### config.mk
export PLATFORM = asap7
export DESIGN_NAME = sat_error_unit
export DESIGN_NICKNAME = d
export VERILOG_FILES = /design/src/rtl/sat_error_unit_pkg.sv /design/src/rtl/sat_error_unit_sub.sv /design/src/rtl/sat_error_unit.sv
export SDC_FILE = /design/constraint.sdc
export NUM_CORES = 1
export LEC_CHECK = 0
export BUFFER_PORTS_ARGS = -buffer_cell BUFx4_ASAP7_75t_R
export CAP_MARGIN = 30
export CORE_ASPECT_RATIO = 1.4
export CORE_MARGIN = 2
export CORE_UTILIZATION = 60
export CORNER = BC
export CTS_CLUSTER_DIAMETER = 40
export CTS_CLUSTER_SIZE = 20
export DETAILED_ROUTE_END_ITERATION = 10
export HOLD_SLACK_MARGIN = 15.0
export PLACE_DENSITY = 0.82
export RECOVER_POWER = 100
export SETUP_SLACK_MARGIN = 5.0
export SLEW_MARGIN = 10
export SYNTH_ARGS = -nofsm -noshare
export SYNTH_HDL_FRONTEND = slang
export SYNTH_HIERARCHICAL = 1
export SYNTH_MINIMUM_KEEP_SIZE = 0
export SYNTH_SLANG_ARGS = --single-unit
### constraint.sdc
# times in ps, capacitances in fF
create_clock -name clk -period 385 [get_ports clk]
set_clock_uncertainty 10 [all_clocks]
set_input_delay 77 -clock clk [delete_from_list [all_inputs] [get_ports clk]]
set_output_delay 77 -clock clk [all_outputs]
set_load 2 [all_outputs]
### src/rtl/sat_error_unit_pkg.sv
// sat_error_unit_pkg: shared width, saturation limits and FSM state encoding for sat_error_unit.
package sat_error_unit_pkg;
    localparam int WIDTH = 16;
    localparam logic [WIDTH-1:0] SAT_MAX = {1'b0, {(WIDTH-1){1'b1}}};
    localparam logic [WIDTH-1:0] SAT_MIN = {1'b1, {(WIDTH-1){1'b0}}};
    typedef enum logic [1:0] {
        IDLE = 2'd0,
        DIFF = 2'd1,
        ACC  = 2'd2,
        OUT  = 2'd3
    } state_t;
endpackage

### src/rtl/sat_error_unit_sub.sv
// sat_sub: combinational signed saturating a - b with a clamp indicator.
module sat_sub
    import sat_error_unit_pkg::*;
(
    input  logic [WIDTH-1:0] a,
    input  logic [WIDTH-1:0] b,
    output logic [WIDTH-1:0] y,
    output logic             sat
);
    logic [WIDTH-1:0] raw;
    logic             ovf;
    logic             unf;

    always_comb begin
        raw = a - b;
        ovf = !a[WIDTH-1] && b[WIDTH-1] && raw[WIDTH-1];
        unf = a[WIDTH-1] && !b[WIDTH-1] && !raw[WIDTH-1];
        y   = ovf ? SAT_MAX : unf ? SAT_MIN : raw;
        sat = ovf || unf;
    end
endmodule

### src/rtl/sat_error_unit.sv
// sat_error_unit: sequential saturating error / integral / difference front end
// for the servo loop, one sample per four cycles over valid/ready handshakes.
module sat_error_unit
    import sat_error_unit_pkg::*;
(
    input  logic             clk,
    input  logic             rst_n,
    input  logic [WIDTH-1:0] Ref,
    input  logic [WIDTH-1:0] Meas,
    input  logic             in_valid,
    output logic             in_ready,
    input  logic             clr,
    output logic [WIDTH-1:0] E,
    output logic [WIDTH-1:0] I,
    output logic [WIDTH-1:0] D,
    output logic [2:0]       sat_flags,
    output logic             out_valid,
    input  logic             out_ready
);
    state_t           state, next;
    logic [WIDTH-1:0] ref_q, meas_q, e_prev;
    logic [WIDTH-1:0] e_val, d_val, i_raw, i_val;
    logic             e_sat, d_sat, i_ovf, i_unf;

    sat_sub u_sub_e (.a(ref_q), .b(meas_q), .y(e_val), .sat(e_sat));
    sat_sub u_sub_d (.a(E),     .b(e_prev), .y(d_val), .sat(d_sat));

    always_comb begin
        i_raw = I + E;
        i_ovf = !I[WIDTH-1] && !E[WIDTH-1] && i_raw[WIDTH-1];
        i_unf = I[WIDTH-1] && E[WIDTH-1] && !i_raw[WIDTH-1];
        i_val = i_ovf ? SAT_MAX : i_unf ? SAT_MIN : i_raw;
    end

    assign in_ready  = (state == IDLE);
    assign out_valid = (state == OUT);

    always_comb begin
        next = state;
        case (state)
            IDLE: next = in_valid ? DIFF : IDLE;
            DIFF: next = ACC;
            ACC:  next = OUT;
            OUT:  next = out_ready ? IDLE : OUT;
        endcase
    end

    always_ff @(posedge clk or negedge rst_n) begin
        if (!rst_n) begin
            state     <= IDLE;
            ref_q     <= '0;
            meas_q    <= '0;
            E         <= '0;
            I         <= '0;
            D         <= '0;
            e_prev    <= '0;
            sat_flags <= '0;
        end else begin
            state <= next;
            case (state)
                IDLE: begin
                    if (clr) begin
                        I      <= '0;
                        e_prev <= '0;
                    end
                    if (in_valid) begin
                        ref_q  <= Ref;
                        meas_q <= Meas;
                    end
                end
                DIFF: begin
                    E            <= e_val;
                    sat_flags[0] <= e_sat;
                end
                ACC: begin
                    I            <= i_val;
                    D            <= d_val;
                    sat_flags[1] <= i_ovf || i_unf;
                    sat_flags[2] <= d_sat;
                end
                OUT: if (out_ready) e_prev <= E;
            endcase
        end
    end
endmodule

# Yosys cells after proc, flatten, opt, wreduce, memory -nomap -nowiden
# Cells that the tools add are included.
word_totals:
  output_inout_bits: 53
  in_bits: 37
  ff_bits: 101
  elab_cells: 59
op_classes:
  n_addsub: 3
  reduce_logical: 29
  mux: 13
  eq_ne: 5
op_table:
  columns: ["op", "n"]
  rows:
  - ["two-way mux 16 bit", 8]
  - ["one-hot mux 16 bit (2 select lines)", 2]
  - ["subtractor 16 bit", 2]
  - ["adder 16 bit", 1]
  - ["logical AND 1 bit", 12]
  - ["logical NOT 1 bit", 8]
  - ["one-hot mux 2 bit (4 select lines)", 1]
  - ["equality test 2 bit, second input constant", 2]
  - ["!= test 2 x 1 -> 1 bit, second input constant", 2]
  - ["AND reduction 2 bit", 2]
  - ["nonzero test 2 bit", 2]
  - ["logical OR 1 bit", 3]
  - ["AND reduction 3 bit", 1]
  - ["equality test 2 x 1 -> 1 bit, second input constant", 1]
  - ["logical NOT 2 bit", 1]
  - ["two-way mux 2 bit", 1]
  - ["two-way mux 1 bit", 1]

# Logic depth before layout (Yosys ltp)
# Gate-level depths: netlist of run 1.
depth:
  word_depth: 6
  depth_mapped: 13
  ltp_nobuf: 12

# Modules after synthesis
# Netlist of run 1, hierarchy kept.
modules_own_cells:
  columns: ["module", "cells_per_inst", "n_inst", "seq_area_each_um2", "area_each_um2"]
  rows:
  - ["sat_error_unit", 576, 1, 38.287, 80.904]
  - ["sat_sub", 162, 2, 0.000, 18.983]

# Least setup slack after synthesis of run 1
# Ideal clock, no wire load.
synth_timing:
  kind: "reg2reg"
  start: "register E[10]"
  end: "register D[13]"
  setup_ps: 14.8
  t_arrival_ps: 273.7
  slack_ps: 86.4
  synth_period_minus_slack_ps: 298.6
  t_required_ps: 360.2
  n_path_buf: 1
  stages_incl_launch_ff: 12
  path_cell_list: "DFFASRHQNx1 -> INVx1 -> XNOR2x2 -> AND2x2 -> AND4x2 -> AO211x2 -> AOI21x1 -> AOI21x1 -> BUFx6f -> AO31x2 -> AND3x1 -> AO21x1"
synth_between:
  elab_chain_cells: 5
  word_cells_on_any_way: 6
  cone_classes: "1 x add/sub; 2 x mux; 3 x reduce/logical"
synth_lines:
  columns: ["item", "line", "rtl"]
  rows:
  - ["from (decl)", "sat_error_unit.sv:13", "output logic [WIDTH-1:0] E,"]
  - ["from (signal assigned)", "sat_error_unit.sv:72", "E <= e_val;"]
  - ["subtractor 16 bit (*)", "sat_error_unit_sub.sv:15", "raw = a - b;"]
  - ["logical NOT 1 bit", "sat_error_unit_sub.sv:17", "unf = a[WIDTH-1] && !b[WIDTH-1] && !raw[WIDTH-1];"]
  - ["logical AND 1 bit", "sat_error_unit_sub.sv:17", null]
  - ["two-way mux 16 bit", "sat_error_unit_sub.sv:18", "y = ovf ? SAT_MAX : unf ? SAT_MIN : raw;"]
  - ["two-way mux 16 bit (*)", "sat_error_unit_sub.sv:18", null]
  - ["net d_val[13]", "sat_error_unit.sv:22", "logic [WIDTH-1:0] e_val, d_val, i_raw, i_val;"]
  - ["to (signal assigned)", "sat_error_unit.sv:77", "D <= d_val;"]
  - ["to (decl)", "sat_error_unit.sv:15", "output logic [WIDTH-1:0] D,"]
# Mark *: on every way through the listed nets, which the timed path passes. The rest lies on a longest branch.
# A chain may end at the register's enable or synchronous reset.

# Final worst setup path of run 1
layout_timing:
  start: "register E[12]"
  end: "register D[13]"
# The elaborated chain is that of the path after synthesis.

==> out/summary.md, run 1 <==
The length of the first detailed-routing pass in iterations came out at 4. Setup repair after global routing left no endpoint under its margin. The final-report hold violation count is 0. For the total routing resource utilization after global routing, the log shows 8.515%. TritonCTS built the clock tree. The first global-routing pass estimated 3678 um of wire. Once detail routing completed, the nets flagged for antenna violations numbered 0. The HPWL after detailed placement is 1887 um.

During placement, the flow inserted port buffers numbering 89. After clock tree synthesis, the setup repair step added 0 buffers. The final setup violation count came out at 0. The Yosys step of the flow raised 34 warnings. For this run, the top clock speed supported by timing is 3044 MHz. The width of the die was 15.90 um. The number of global-route vias before repair is 7,734, and the number of cells produced by synthesis is 900. The repair_antennas step left the layout with diodes totalling 0.

The area share of xor/xnor cells in the synthesized design was 10.43%; the register clock-pin slew on the reported worst setup and hold paths was 26 ps. The share of layout cells above drive strength 1 came out at 36.62%. The via total after detailed routing is 8,168, and the worst reg-to-reg setup slack is 57 ps. The synthesized-area fraction occupied by ao, oa, aoi and oai cells was 26.42%. The tools report the kind of launch point of the worst setup path as a flip-flop.

The logs give 102 for the largest net degree at the start of global routing and 250 for the initial DRC count. The final net count is 1,100. By startpoint and endpoint, the worst setup path is classified as flip-flop to flip-flop. Dividing the detail-routed wire length by the instance count gives 1.953 um. The clock reaches the later pin of the worst-skew pair after 53 ps. STA classifies the critical path endpoint as a flip-flop. Summed over all layers, the global routing overflow is 0.

Relative to the synthesized area, the layout overhead comes to 12.62%. The unique cell type count in the Yosys netlist came out at 46. The share of async-settable or async-resettable flops after synthesis is 100.0%, and the share of synthesized area occupied by flip-flops and latches is 32.21%.

The class of the worst hold path is input port to flip-flop. For the total count of max-transition violations in the final report, the log shows 102. Summing the areas of all and, or, nand and nor instances in the mapped netlist gives 18.85% of the synthesized area.

The synthesized netlist occupies a cell area of 118.9 um2. For the number of primary I/O pins, the log shows 90. Adder-cell area share of the yosys netlist: 3.385%. The run gives 61.03% as the effective utilization at floorplan. The checks that failed: capacitance limit, slew limit. In the final routing, the length of wire on M2 measures 709 um.

In this run, synthesis produced a sequential element count of 101. The overall die height was 20.65 um. The aggregate negative setup slack was 0 ps. The post-route minimum period is 328.5 ps.

The post-cts resize count is 0. The run gives 2 as the clock tree buffer depth. The total wire length is 2318 um. In the synthesized netlist the dominant register cell turns out to be DFFASRHQNx1_ASAP7_75t_R.

The routed design uses 158 um of M4 wire. At the pin with the least slew margin, the transition time is 371.6 ps. The biggest fanout along the worst timing path is 14.

For the number of H-tree levels, the log shows 3. In this run, CTS created clock tree buffers numbering 9. The data arrival time of the critical path is 356 ps, and the DRC violations left is 0.

Using the TritonRoute via totals, the vias-per-cell ratio works out to 6.881. The flow ran to the end, but the final reports show violations. CTS saw 101 sinks. The main combinational cell family by area after synthesis was compound AO/OA/AOI/OAI gates.

The average cell area after synthesis was 0.1321 um2. The tools report the M3 routed wirelength as 1353 um. After floorplanning, the core was sized to cover 194.8 um2. The die footprint was 328.3 um2; the max-capacitance violation count was 1.

For the global placer's final weighted congestion, the log shows 0.6035. Row generation in the floorplan step produced 61 rows. The post-route clock period utilization is 85.32%, and the worst-case headroom to the max-slew limit is -16.13%. The run gives 0 as the number of buffers inserted for hold repair after clock tree synthesis.

For the required time of the critical path, the log shows 413 ps. The clock tree root driver cell is BUFx4_ASAP7_75t_R.
## metrics by stage
step / hold slack, ps / utilization, % / setup slack, ps / std cells / area, um2
final: 24.57 / 68.73 / 56.51 / 1187 / 133.9
after global routing: 22.59 / 68.73 / 50.20 / 1187 / 133.9
after CTS: 23.52 / 68.85 / 60.35 / 1187 / 134.1
after detailed placement: 28.11 / 67.85 / 64.34 / 1171 / 132.2
after global placement: 27.69 / 67.85 / 70.31 / 1171 / 132.2
after floorplan: 26.87 / - / 86.45 / 1000 / 123.2
## layer usage
metal | GRT usage (%) | vias to the layer above | part of all wire, %
M7 | 0 | - | 0
M3 | 20.85 | 391 | 58
M5 | 2.710 | 0 | 4.1
M6 | 0 | 0 | 0
M4 | 1.996 | 84 | 6.8
M2 | 15.11 | 4464 | 31
M1 | - | 3229 | -
## cells in the mapped netlist (all sizes together), types with 5 or more instances
library cell  instances  share of area [%]
INV                 139                5.2
OA21                 26                2.2
AOI21                10               0.98
DFFASRHQN           101                 32
MAJ                  26                2.9
AO32                  8               0.78
NOR2                 59                4.4
AO22                  9               0.99
NAND3                 7               0.94
AOI211                5               0.74
OAI21                27                2.6
OR2                  24                1.8
XOR2                 26                3.5
AND3                 34                2.5
OR3                  25                1.8
OA211                14                1.4
NAND2                21                1.5
AO31                  8                1.6
AO211                11                2.2
AND4                  5               0.45
AO21                118                8.9
AO221                22                2.8
BUF                  44                3.5
AND2                 61                4.6
XNOR2                51                6.9
## cell usage in the layout, fill, tap and decap left out, drive strengths merged
cell type  synthesis  routed
AND2              61      61
AND3              34      34
AND4               5       5
AO21             118     118
AO211             11      11
AO22               9       9
AO221             22      22
AO222              1       1
AO31               8       8
AO32               8       8
AOI21             10      10
AOI211             5       5
AOI221             1       1
BUF               44     103
CKINVDC            0       1
DFFASRHQN        101     101
FA                 3       3
INV              139     144
MAJ               26      26
NAND2             21      21
NAND3              7       7
NOR2              59      59
NOR3               3       3
OA21              26      26
OA211             14      14
OA22               3       3
OA31               3       3
OAI21             27      27
OR2               24      24
OR3               25      25
OR4                2       2
OR5                2       2
TIEHI              1     101
XNOR2             51      51
XOR2              26      26
## state kept, by name, summed over array words and instances, names as in the netlist
register,flops
sat_flags,3
D,16
e_prev,16
state,2
ref_q,16
E,16
I,16
meas_q,16
## logic make-up after synthesis
family,count (synthesis)
and+or+nand+nor,243
DFF,101
other,1
adders and majority gates,29
xor gates and xnor gates,77
buffers and inverters,183
AOI/OAI and AO/OA,266
## critical path, cell delays in order (launching register included)
cell and delay [ps]:
DFFASRHQNx1_ASAP7_75t_R 64, INVx1_ASAP7_75t_R 38, XNOR2x1_ASAP7_75t_R 25, AO22x1_ASAP7_75t_R 20, AO211x2_ASAP7_75t_R 20, NAND3x1_ASAP7_75t_R 12
OR3x1_ASAP7_75t_R 27, AOI21x1_ASAP7_75t_R 36, AO31x2_ASAP7_75t_R 30, AND3x1_ASAP7_75t_R 18, AO21x1_ASAP7_75t_R 12
## layout make-up
cell class	instances	area (um2)
clock buffer	10	1.094
clock inverter	6	0.8602
fill	1083	60.90
inverter	139	6.138
multi-input combinational	615	70.14
sequential	101	38.29
tap	122	3.558
tie	101	4.418
timing repair buffer	93	9.375
## final timing paths
path,end,cells past startpoint,startpoint
worst max-delay path,D[13]$_DFFE_PN0P_,10,E[12]$_DFFE_PN0P_
worst min-delay path,state[1]$_DFF_PN0_,2,out_ready
worst max register to register,D[13]$_DFFE_PN0P_,10,E[12]$_DFFE_PN0P_
worst min register to register,e_prev[4]$_DFFE_PN0P_,1,e_prev[4]$_DFFE_PN0P_
max in group asynchronous,meas_q[15]$_DFFE_PN0P_,1,rst_n
min in group asynchronous,e_prev[13]$_DFFE_PN0P_,1,rst_n
Power of run 1 is not shown: default switching activity piles up to over one toggle a cycle in this logic, so the estimate is an artifact.
==> run 2, diff against run 1 <==
--- a/config.mk
+++ b/config.mk
@@ -7,7 +7,6 @@
 export LEC_CHECK = 0
 export BUFFER_PORTS_ARGS = -buffer_cell BUFx4_ASAP7_75t_R
 export CAP_MARGIN = 30
-export CORE_ASPECT_RATIO = 1.4
 export CORE_MARGIN = 2
 export CORE_UTILIZATION = 60
 export CORNER = BC
@@ -15,12 +14,10 @@
 export CTS_CLUSTER_SIZE = 20
 export DETAILED_ROUTE_END_ITERATION = 10
 export HOLD_SLACK_MARGIN = 15.0
-export PLACE_DENSITY = 0.82
+export PLACE_DENSITY = 0.83
 export RECOVER_POWER = 100
 export SETUP_SLACK_MARGIN = 5.0
 export SLEW_MARGIN = 10
 export SYNTH_ARGS = -nofsm -noshare
 export SYNTH_HDL_FRONTEND = slang
-export SYNTH_HIERARCHICAL = 1
-export SYNTH_MINIMUM_KEEP_SIZE = 0
 export SYNTH_SLANG_ARGS = --single-unit
==> run 2 against run 1 <==
Compared with the run above: the run still ends with capacitance limit, slew limit unresolved; routed wire length shrank 9.7%; core utilization is 0.43 points higher; global-route usage fell by 0.17 points; synthesized cell count down 14%; design area fell by 8.5%; maximum frequency grew 2.5%; critical path type unchanged; largest cell class unchanged; highest routed layer unchanged.
==> out/summary.md, run 2 <==
The final-report hold violation count is 0. The sequential cells in the finished layout cover a total of 38.29 um2. The run finished, with violations left. Number of cells produced by synthesis: 773. Pin placement for this block handled 90 I/O pins. The commonest cells after synthesis are 101 x DFFASRHQNx1_ASAP7_75t_R, 79 x INVx1_ASAP7_75t_R, 76 x AO21x1_ASAP7_75t_R. In the finished design, the share of the clock period the worst path needs comes to 83.21%.

Sorting the synthesized cells by area gives the leading types as DFFASRHQNx1_ASAP7_75t_R 35%, XNOR2x2_ASAP7_75t_R 6.5%, AO21x1_ASAP7_75t_R 6.1%, XOR2x2_ASAP7_75t_R 4.6%, AND2x2_ASAP7_75t_R 3.6%. The worst flop-to-flop path startpoint is E[12]$_DFFE_PN0P_. Setup repair after global routing left no endpoint under its margin. The type of the worst setup path was flip-flop to flip-flop. Data on the critical path is required at its endpoint by 412 ps. Beginning of the worst hold path: D[0]$_DFFE_PN0P_. Counting flops and latches in the post-synthesis netlist gives 101. The most used flip-flop cell after synthesis is DFFASRHQNx1_ASAP7_75t_R. The logs give 0 for the final setup violation count and -19.46% for the worst-case headroom to the max-slew limit. The library cells used most frequently in the layout, excluding fill and tap cells, are 101 x DFFASRHQNx1_ASAP7_75t_R, 101 x TIEHIx1_ASAP7_75t_R, 97 x BUFx4_ASAP7_75t_R.

The critical path starts at E[12]$_DFFE_PN0P_. Share of layout cells above drive strength 1: 38.58%. Of all cell types, the one taking the most synthesized area is DFFASRHQNx1_ASAP7_75t_R. Among all cell types in the netlist, the one instantiated most often is DFFASRHQNx1_ASAP7_75t_R.

The run gives 50 ps as the later-pin clock latency in the skew report. The run gives 4 as the length of the first detailed-routing pass in iterations. The number of clock buffers inserted by TritonCTS is 9, and the count of yosys warnings during synthesis is 1.

For this run, the register share of the synthesized area comes to 35.31%. The via count normalized by instance count was 7.099; the die footprint was 304.3 um2. The die is 17.44 um tall. The clock drives 101 sinks. Entering global routing, the biggest net connects 102 pins. Summing all multi-input logic gate instances after layout gives 61.97 um2. The run gives 102 as the total count of max-transition violations in the final report. The class of the worst hold path is flip-flop to flip-flop. In this run the deepest clock path goes through 2 buffers. Across all layers, the routed design uses 7,376 vias.

For this run, the post-layout net count is 976. Once the floorplan was initialized, standard cells occupied 61.21% of the core. The tools report the unique cell type count in the Yosys netlist as 51. The checks that failed: capacitance limit, slew limit. Growth of design area from synthesis to finish: 13.00%. The post-route minimum period is 320.4 ps, and the aggregate negative setup slack is 0 ps. In this run the horizontal extent of the chip is 17.44 um. Port buffering added 89 buffers. The total routing resource utilization after global routing was 8.343%. The worst setup path is launched from a flip-flop. The remaining number of nets flagged by the antenna check after routing was 0.

The number of antenna cells inserted was 0. Post-CTS timing repair inserted 0 buffers for setup. The post-cts resize count came out at 0. The run gives 177.2 um2 as the core box area. The endpoint class of the critical path is a flip-flop. For this run, the top clock speed supported by timing is 3122 MHz. The number of H-tree levels is 3.

Global routing finished with a remaining overflow of 0. After detailed routing, the number of remaining DRC violations is 0. The initial DRC count was 203. The detailed-route wire length per cell was 2.014 um; the number of standard-cell rows in the floorplan was 49. The wire length of the first global-routing pass is 3344 um. TritonCTS built the clock tree. Wires add up to 2093 um.

For the pin with the worst max-slew slack, the measured transition is 382.3 ps. Of all nets on the critical path, the largest fanout is 12. The run gives 6,755 as the number of global-route vias before repair.

Fill cells in the final layout number 950. Clock-pin slew was measured on the worst setup and hold paths at 22 ps. The share of async-settable or async-resettable flops after synthesis was 100.0%. The half-perimeter wire length after detailed placement is 1660 um. After synthesis, the mean cell area works out to 0.1403 um2.

The run gives 347 ps as the data arrival time of the critical path. Routability-driven placement finished with a final weighted congestion of 0.5608. Max-capacitance violation count: 1. The tree is rooted in a BUFx4_ASAP7_75t_R.

In this run, post-CTS hold repair placed 0 buffers. The cell area that synthesis handed to floorplanning was 108.4 um2. The share of synthesized area in the top cell type comes to 35.31%.
[run 2: cell types whose count changed in the layout (fill, tap and decap cells not counted), sizes merged, moves of 7 or more]
cell   delta
OA211     +8
NOR2     -22
AO211    -10
INV      -55
AND3     -18
AO32      +8
OR2       +7
AOI22    +23
AO21     -41
NAND2    +21
AND2     -13
[run 2: final cells by class]
class | count | share of cell area [%]
Clock buffer | 14 | 1.261
Clock inverter | 2 | 0.1547
Inverter | 87 | 3.105
Multi-Input combinational cell | 542 | 50.57
Sequential cell | 101 | 31.24
Tap cell | 98 | 2.332
Tie cell | 101 | 3.605
Timing Repair Buffer | 94 | 7.733
[run 2: critical path: stages, from the launching register on]
cell                     delay (ps)
DFFASRHQNx1_ASAP7_75t_R          74
INVx1_ASAP7_75t_R                26
AO22x1_ASAP7_75t_R               28
AO222x2_ASAP7_75t_R              31
AO21x1_ASAP7_75t_R               16
AO21x1_ASAP7_75t_R               21
AO21x1_ASAP7_75t_R               45
OA211x2_ASAP7_75t_R              46
AOI21x1_ASAP7_75t_R               9
[run 2: cells by family (layout without fill, tap and decap cells)]
family                     count (synthesis)  after routing  share of synthesized area (%)
AOI/OAI and AO/OA                        227            227                          24.03
xor gates and xnor gates                  80             80                          11.90
adders and majority gates                 27             27                          3.469
buffers and inverters                    129            197                          7.273
DFF                                      101            101                          35.31
other                                      1            101                        0.04033
and+or+nand+nor                          208            208                          17.99
[run 2: metrics by stage]
step	worst slack, ps	utilization [%]	hold slack (ps)	cells	area [um2]
detailed placement	78.27	68.47	28.61	1023	121.3
global placement	82.18	68.47	28.31	1023	121.3
CTS	75.32	69.45	28.74	1039	123.0
finish	64.65	69.17	28.62	1039	122.5
floorplan	120.9	-	27.24	873	112.8
global route	56.61	69.17	28.29	1039	122.5
[run 2: routing by layer]
metal	vias to the layer above	global-route usage [%]	wire length [um]
M1	2850	-	-
M2	4031	18.53	750
M3	446	17.71	1071
M4	49	2.193	220
M5	0	1.939	50
M6	0	0	0
M7	-	0	0
[run 2: path summary, 6_finish.rpt]
path                                                 end  slack (ps)  depth (start not counted)
worst max-delay path            sat_flags[2]$_DFFE_PN0P_          65                          8
max in group asynchronous         meas_q[15]$_DFFE_PN0P_         201                          1
min in group asynchronous               D[0]$_DFFE_PN0P_          67                          1
worst max register to register  sat_flags[2]$_DFFE_PN0P_          65                          8
worst min register to register          D[0]$_DFFE_PN0P_          29                          1
worst min-delay path                    D[0]$_DFFE_PN0P_          29                          1
Power of run 2 is left out for the same reason.
==> run 3, diff against run 2 <==
--- a/config.mk
+++ b/config.mk
@@ -8,13 +8,13 @@
 export BUFFER_PORTS_ARGS = -buffer_cell BUFx4_ASAP7_75t_R
 export CAP_MARGIN = 30
 export CORE_MARGIN = 2
-export CORE_UTILIZATION = 60
+export CORE_UTILIZATION = 54
 export CORNER = BC
 export CTS_CLUSTER_DIAMETER = 40
 export CTS_CLUSTER_SIZE = 20
 export DETAILED_ROUTE_END_ITERATION = 10
 export HOLD_SLACK_MARGIN = 15.0
-export PLACE_DENSITY = 0.83
+export PLACE_DENSITY = 0.79
 export RECOVER_POWER = 100
 export SETUP_SLACK_MARGIN = 5.0
 export SLEW_MARGIN = 10
==> constraint.sdc (replaced) <==
# times in ps, capacitances in fF
create_clock -name clk -period 290 [get_ports clk]
set_clock_uncertainty 10 [all_clocks]
set_input_delay 58 -clock clk [delete_from_list [all_inputs] [get_ports clk]]
set_output_delay 58 -clock clk [all_outputs]
set_load 2 [all_outputs]
==> run 3 against run 2 <==
Compared with the run above: the flow now finishes without violations; critical path depth is 1 higher; sequential share of layout area is 1.1 points lower; worst setup slack worse by 54 ps; largest cell class unchanged; clock-buffer cell count is 2 lower.
==> out/summary.md, run 3 (synthesis results as in run 2) <==
Beginning of the worst hold path: out_ready. After detailed placement, the total cell area comes to 123.2 um2. The logs give 1143 um for the M3 routed wirelength and 209 um for the M4 layer wire length in the routed design. The post-route clock period utilization was 96.44%. The run gives 90 as the number of primary I/O pins. For this block, the initial DRC count from the detailed router was 223.

The worst hold path was traced through 3 stages. The width of the die is 18.17 um, and the detailed-route wire length per cell is 1.983 um. The endpoint of the worst hold-timing path is state[0]$_DFF_PN0_.

For this run, the slowest stage of the critical path takes 66 ps. For the largest net degree at the start of global routing, the log shows 62. The share of layout cells above drive strength 1 was 42.47%. The worst register-to-register path ends at D[14]$_DFFE_PN0P_.

The worst setup path is captured at a flip-flop. Summing over every cut layer, the via total after detailed routing is 7,610. The wire-length estimate of the detail-placed layout is 1756 um. Of all nets on the critical path, the largest fanout is 6.

In this run the worst hold path is classified as input port to flip-flop. The run gives 0 as the sum of overflow across all layers after global routing. The run finished with clean final reports. The final setup violation count was 0; the number of global-route vias before repair was 6,862. Type of the worst setup path: flip-flop to flip-flop. The slew at the pin closest to its max-slew limit works out to 257.6 ps. The data arrival time of the critical path was 307 ps. For the length of the first detailed-routing pass in iterations, the log shows 4.

The clock tree buffer depth came out at 2. At the end of the flow, the number of nets in the layout was 1,031. Clock latency on the worst-skew pair, taken at its later pin, is 50 ps. TritonCTS built the clock tree. The tools report the global placer's final weighted congestion as 0.5943. For the core box area, the log shows 194.1 um2. The effective utilization at floorplan came out at 55.88%. CTS placed an instance of BUFx4_ASAP7_75t_R at the clock tree root. The logs give 3575 MHz for the timing-limited maximum frequency and 51 for the number of standard-cell rows in the floorplan.

Count of input and output buffers: 89. The growth of design area from synthesis to finish came out at 16.97%. For this run, the number of standard cells in the final layout without fillers is 1,098. The logs give 10 ps for the worst reg-to-reg setup slack and 9 for the number of clock buffers inserted by TritonCTS.

For the remaining number of nets flagged by the antenna check after routing, the log shows 0. The detailed router put a total of 777 um of wire on M2. The total wire length was 2177 um; the TritonCTS sink count was 101.

The signal on the critical path passes through BUFx2 -> INVx2 -> OA211x2 -> AO21x1 -> OR4x1 -> OA211x2 -> OAI21x1 -> XNOR2x2 -> AO221x1. The aggregate negative setup slack was 0 ps; the overall die height was 18.17 um. For the finished layout, the period the worst path requires is 279.7 ps.

For the final-report hold violation count, the log shows 0. Counting tap cells, the placed design contains a total of 1,047 instances. The total routing resource utilization after global routing came out at 8.105%.

In this run the tightest slew margin relative to its limit is 19.51%. After detailed routing, the number of remaining DRC violations is 0. The top cell types in the final layout, fill and taps aside, are 101 x DFFASRHQNx1_ASAP7_75t_R, 101 x TIEHIx1_ASAP7_75t_R, 97 x BUFx4_ASAP7_75t_R. Setup repair after global routing left no endpoint under its margin. The die covers 330.2 um2. The worst reg-to-reg path cell count works out to 9. At the placement stage, the worst setup path has a slack of 16.77 ps. The first global-routing pass estimated 3504 um of wire.

0 antenna diodes ended up in the layout. The required time of the critical path was 317 ps. The total count of max-transition violations in the final report was 0.

The most critical setup path has its startpoint at E[10]$_DFFE_PN0P_. Across all setup checks in the final design, the least slack found is 10.31 ps. The most common cell type on the critical path was OA211x2_ASAP7_75t_R. The H-tree generated during clock tree synthesis spans 3 levels.

Among all stages on the critical path, the largest delay is contributed by DFFASRHQNx1_ASAP7_75t_R. The max-capacitance violation count is 0. The summed area of non-filler cells in the final layout was 126.8 um2. The worst flop-to-flop path startpoint is E[10]$_DFFE_PN0P_. The worst setup path is launched from a flip-flop. Using the TritonRoute via totals, the vias-per-cell ratio works out to 6.931. The register clock-pin slew on the reported worst setup and hold paths was 23 ps.
run 3: final cells by class:
| cell class | count | area (um2) |
|---|---|---|
| Sequential cell | 101 | 38.29 |
| Inverter | 87 | 3.878 |
| Clock buffer | 12 | 1.400 |
| Clock inverter | 4 | 0.3499 |
| Tap cell | 102 | 2.974 |
| Fill cell | 1036 | 67.23 |
| Timing Repair Buffer | 149 | 13.71 |
| Multi-Input combinational cell | 542 | 61.83 |
| Tie cell | 101 | 4.418 |
run 3: worst max path at each step:
stage,cells after the start,slack [ps],endpoint
floorplan,9,26,I[7]$_DFFE_PN0P_
global placement,9,20,D[12]$_DFFE_PN0P_
detailed placement,9,17,D[12]$_DFFE_PN0P_
CTS,9,11,D[12]$_DFFE_PN0P_
global route,9,4,D[0]$_DFFE_PN0P_
finish,9,10,D[14]$_DFFE_PN0P_
run 3: per-stage QoR:
step,utilization (%),hold slack (ps)
3_5_place_dp,63.50,28.54
4_1_cts,65.64,16.97
6_report,65.36,18.76
3_3_place_gp,63.50,28.32
5_1_grt,65.36,16.38
2_1_floorplan,-,27.24
run 3: routing by layer:
metal  track usage, %  vias to the layer above  part of all wire [%]
M4              2.100                       43                   9.6
M1                  -                     2961                     -
M2              17.84                     4197                    36
M6                  0                        0                     0
M7                  0                        -                     0
M5              1.682                        0                   2.1
M3              17.56                      409                    53
run 3: timing repair:
action                                  4_1_cts  5_1_grt
endpoints found under the setup margin        0        1
gates resized for setup                       0        0
hold buffers                                 33        0
setup buffers                                 0        2
endpoints found under the hold margin        39        0
run 3: critical path, delay by kind of cell, from the launching register on:
family                    cells  cell delay, ps
xor gates and xnor gates      1              22
DFF                           1              66
and+or+nand+nor               1              28
AOI/OAI and AO/OA             5             106
buffers and inverters         2              34
Power of run 3 is left out for the same reason.
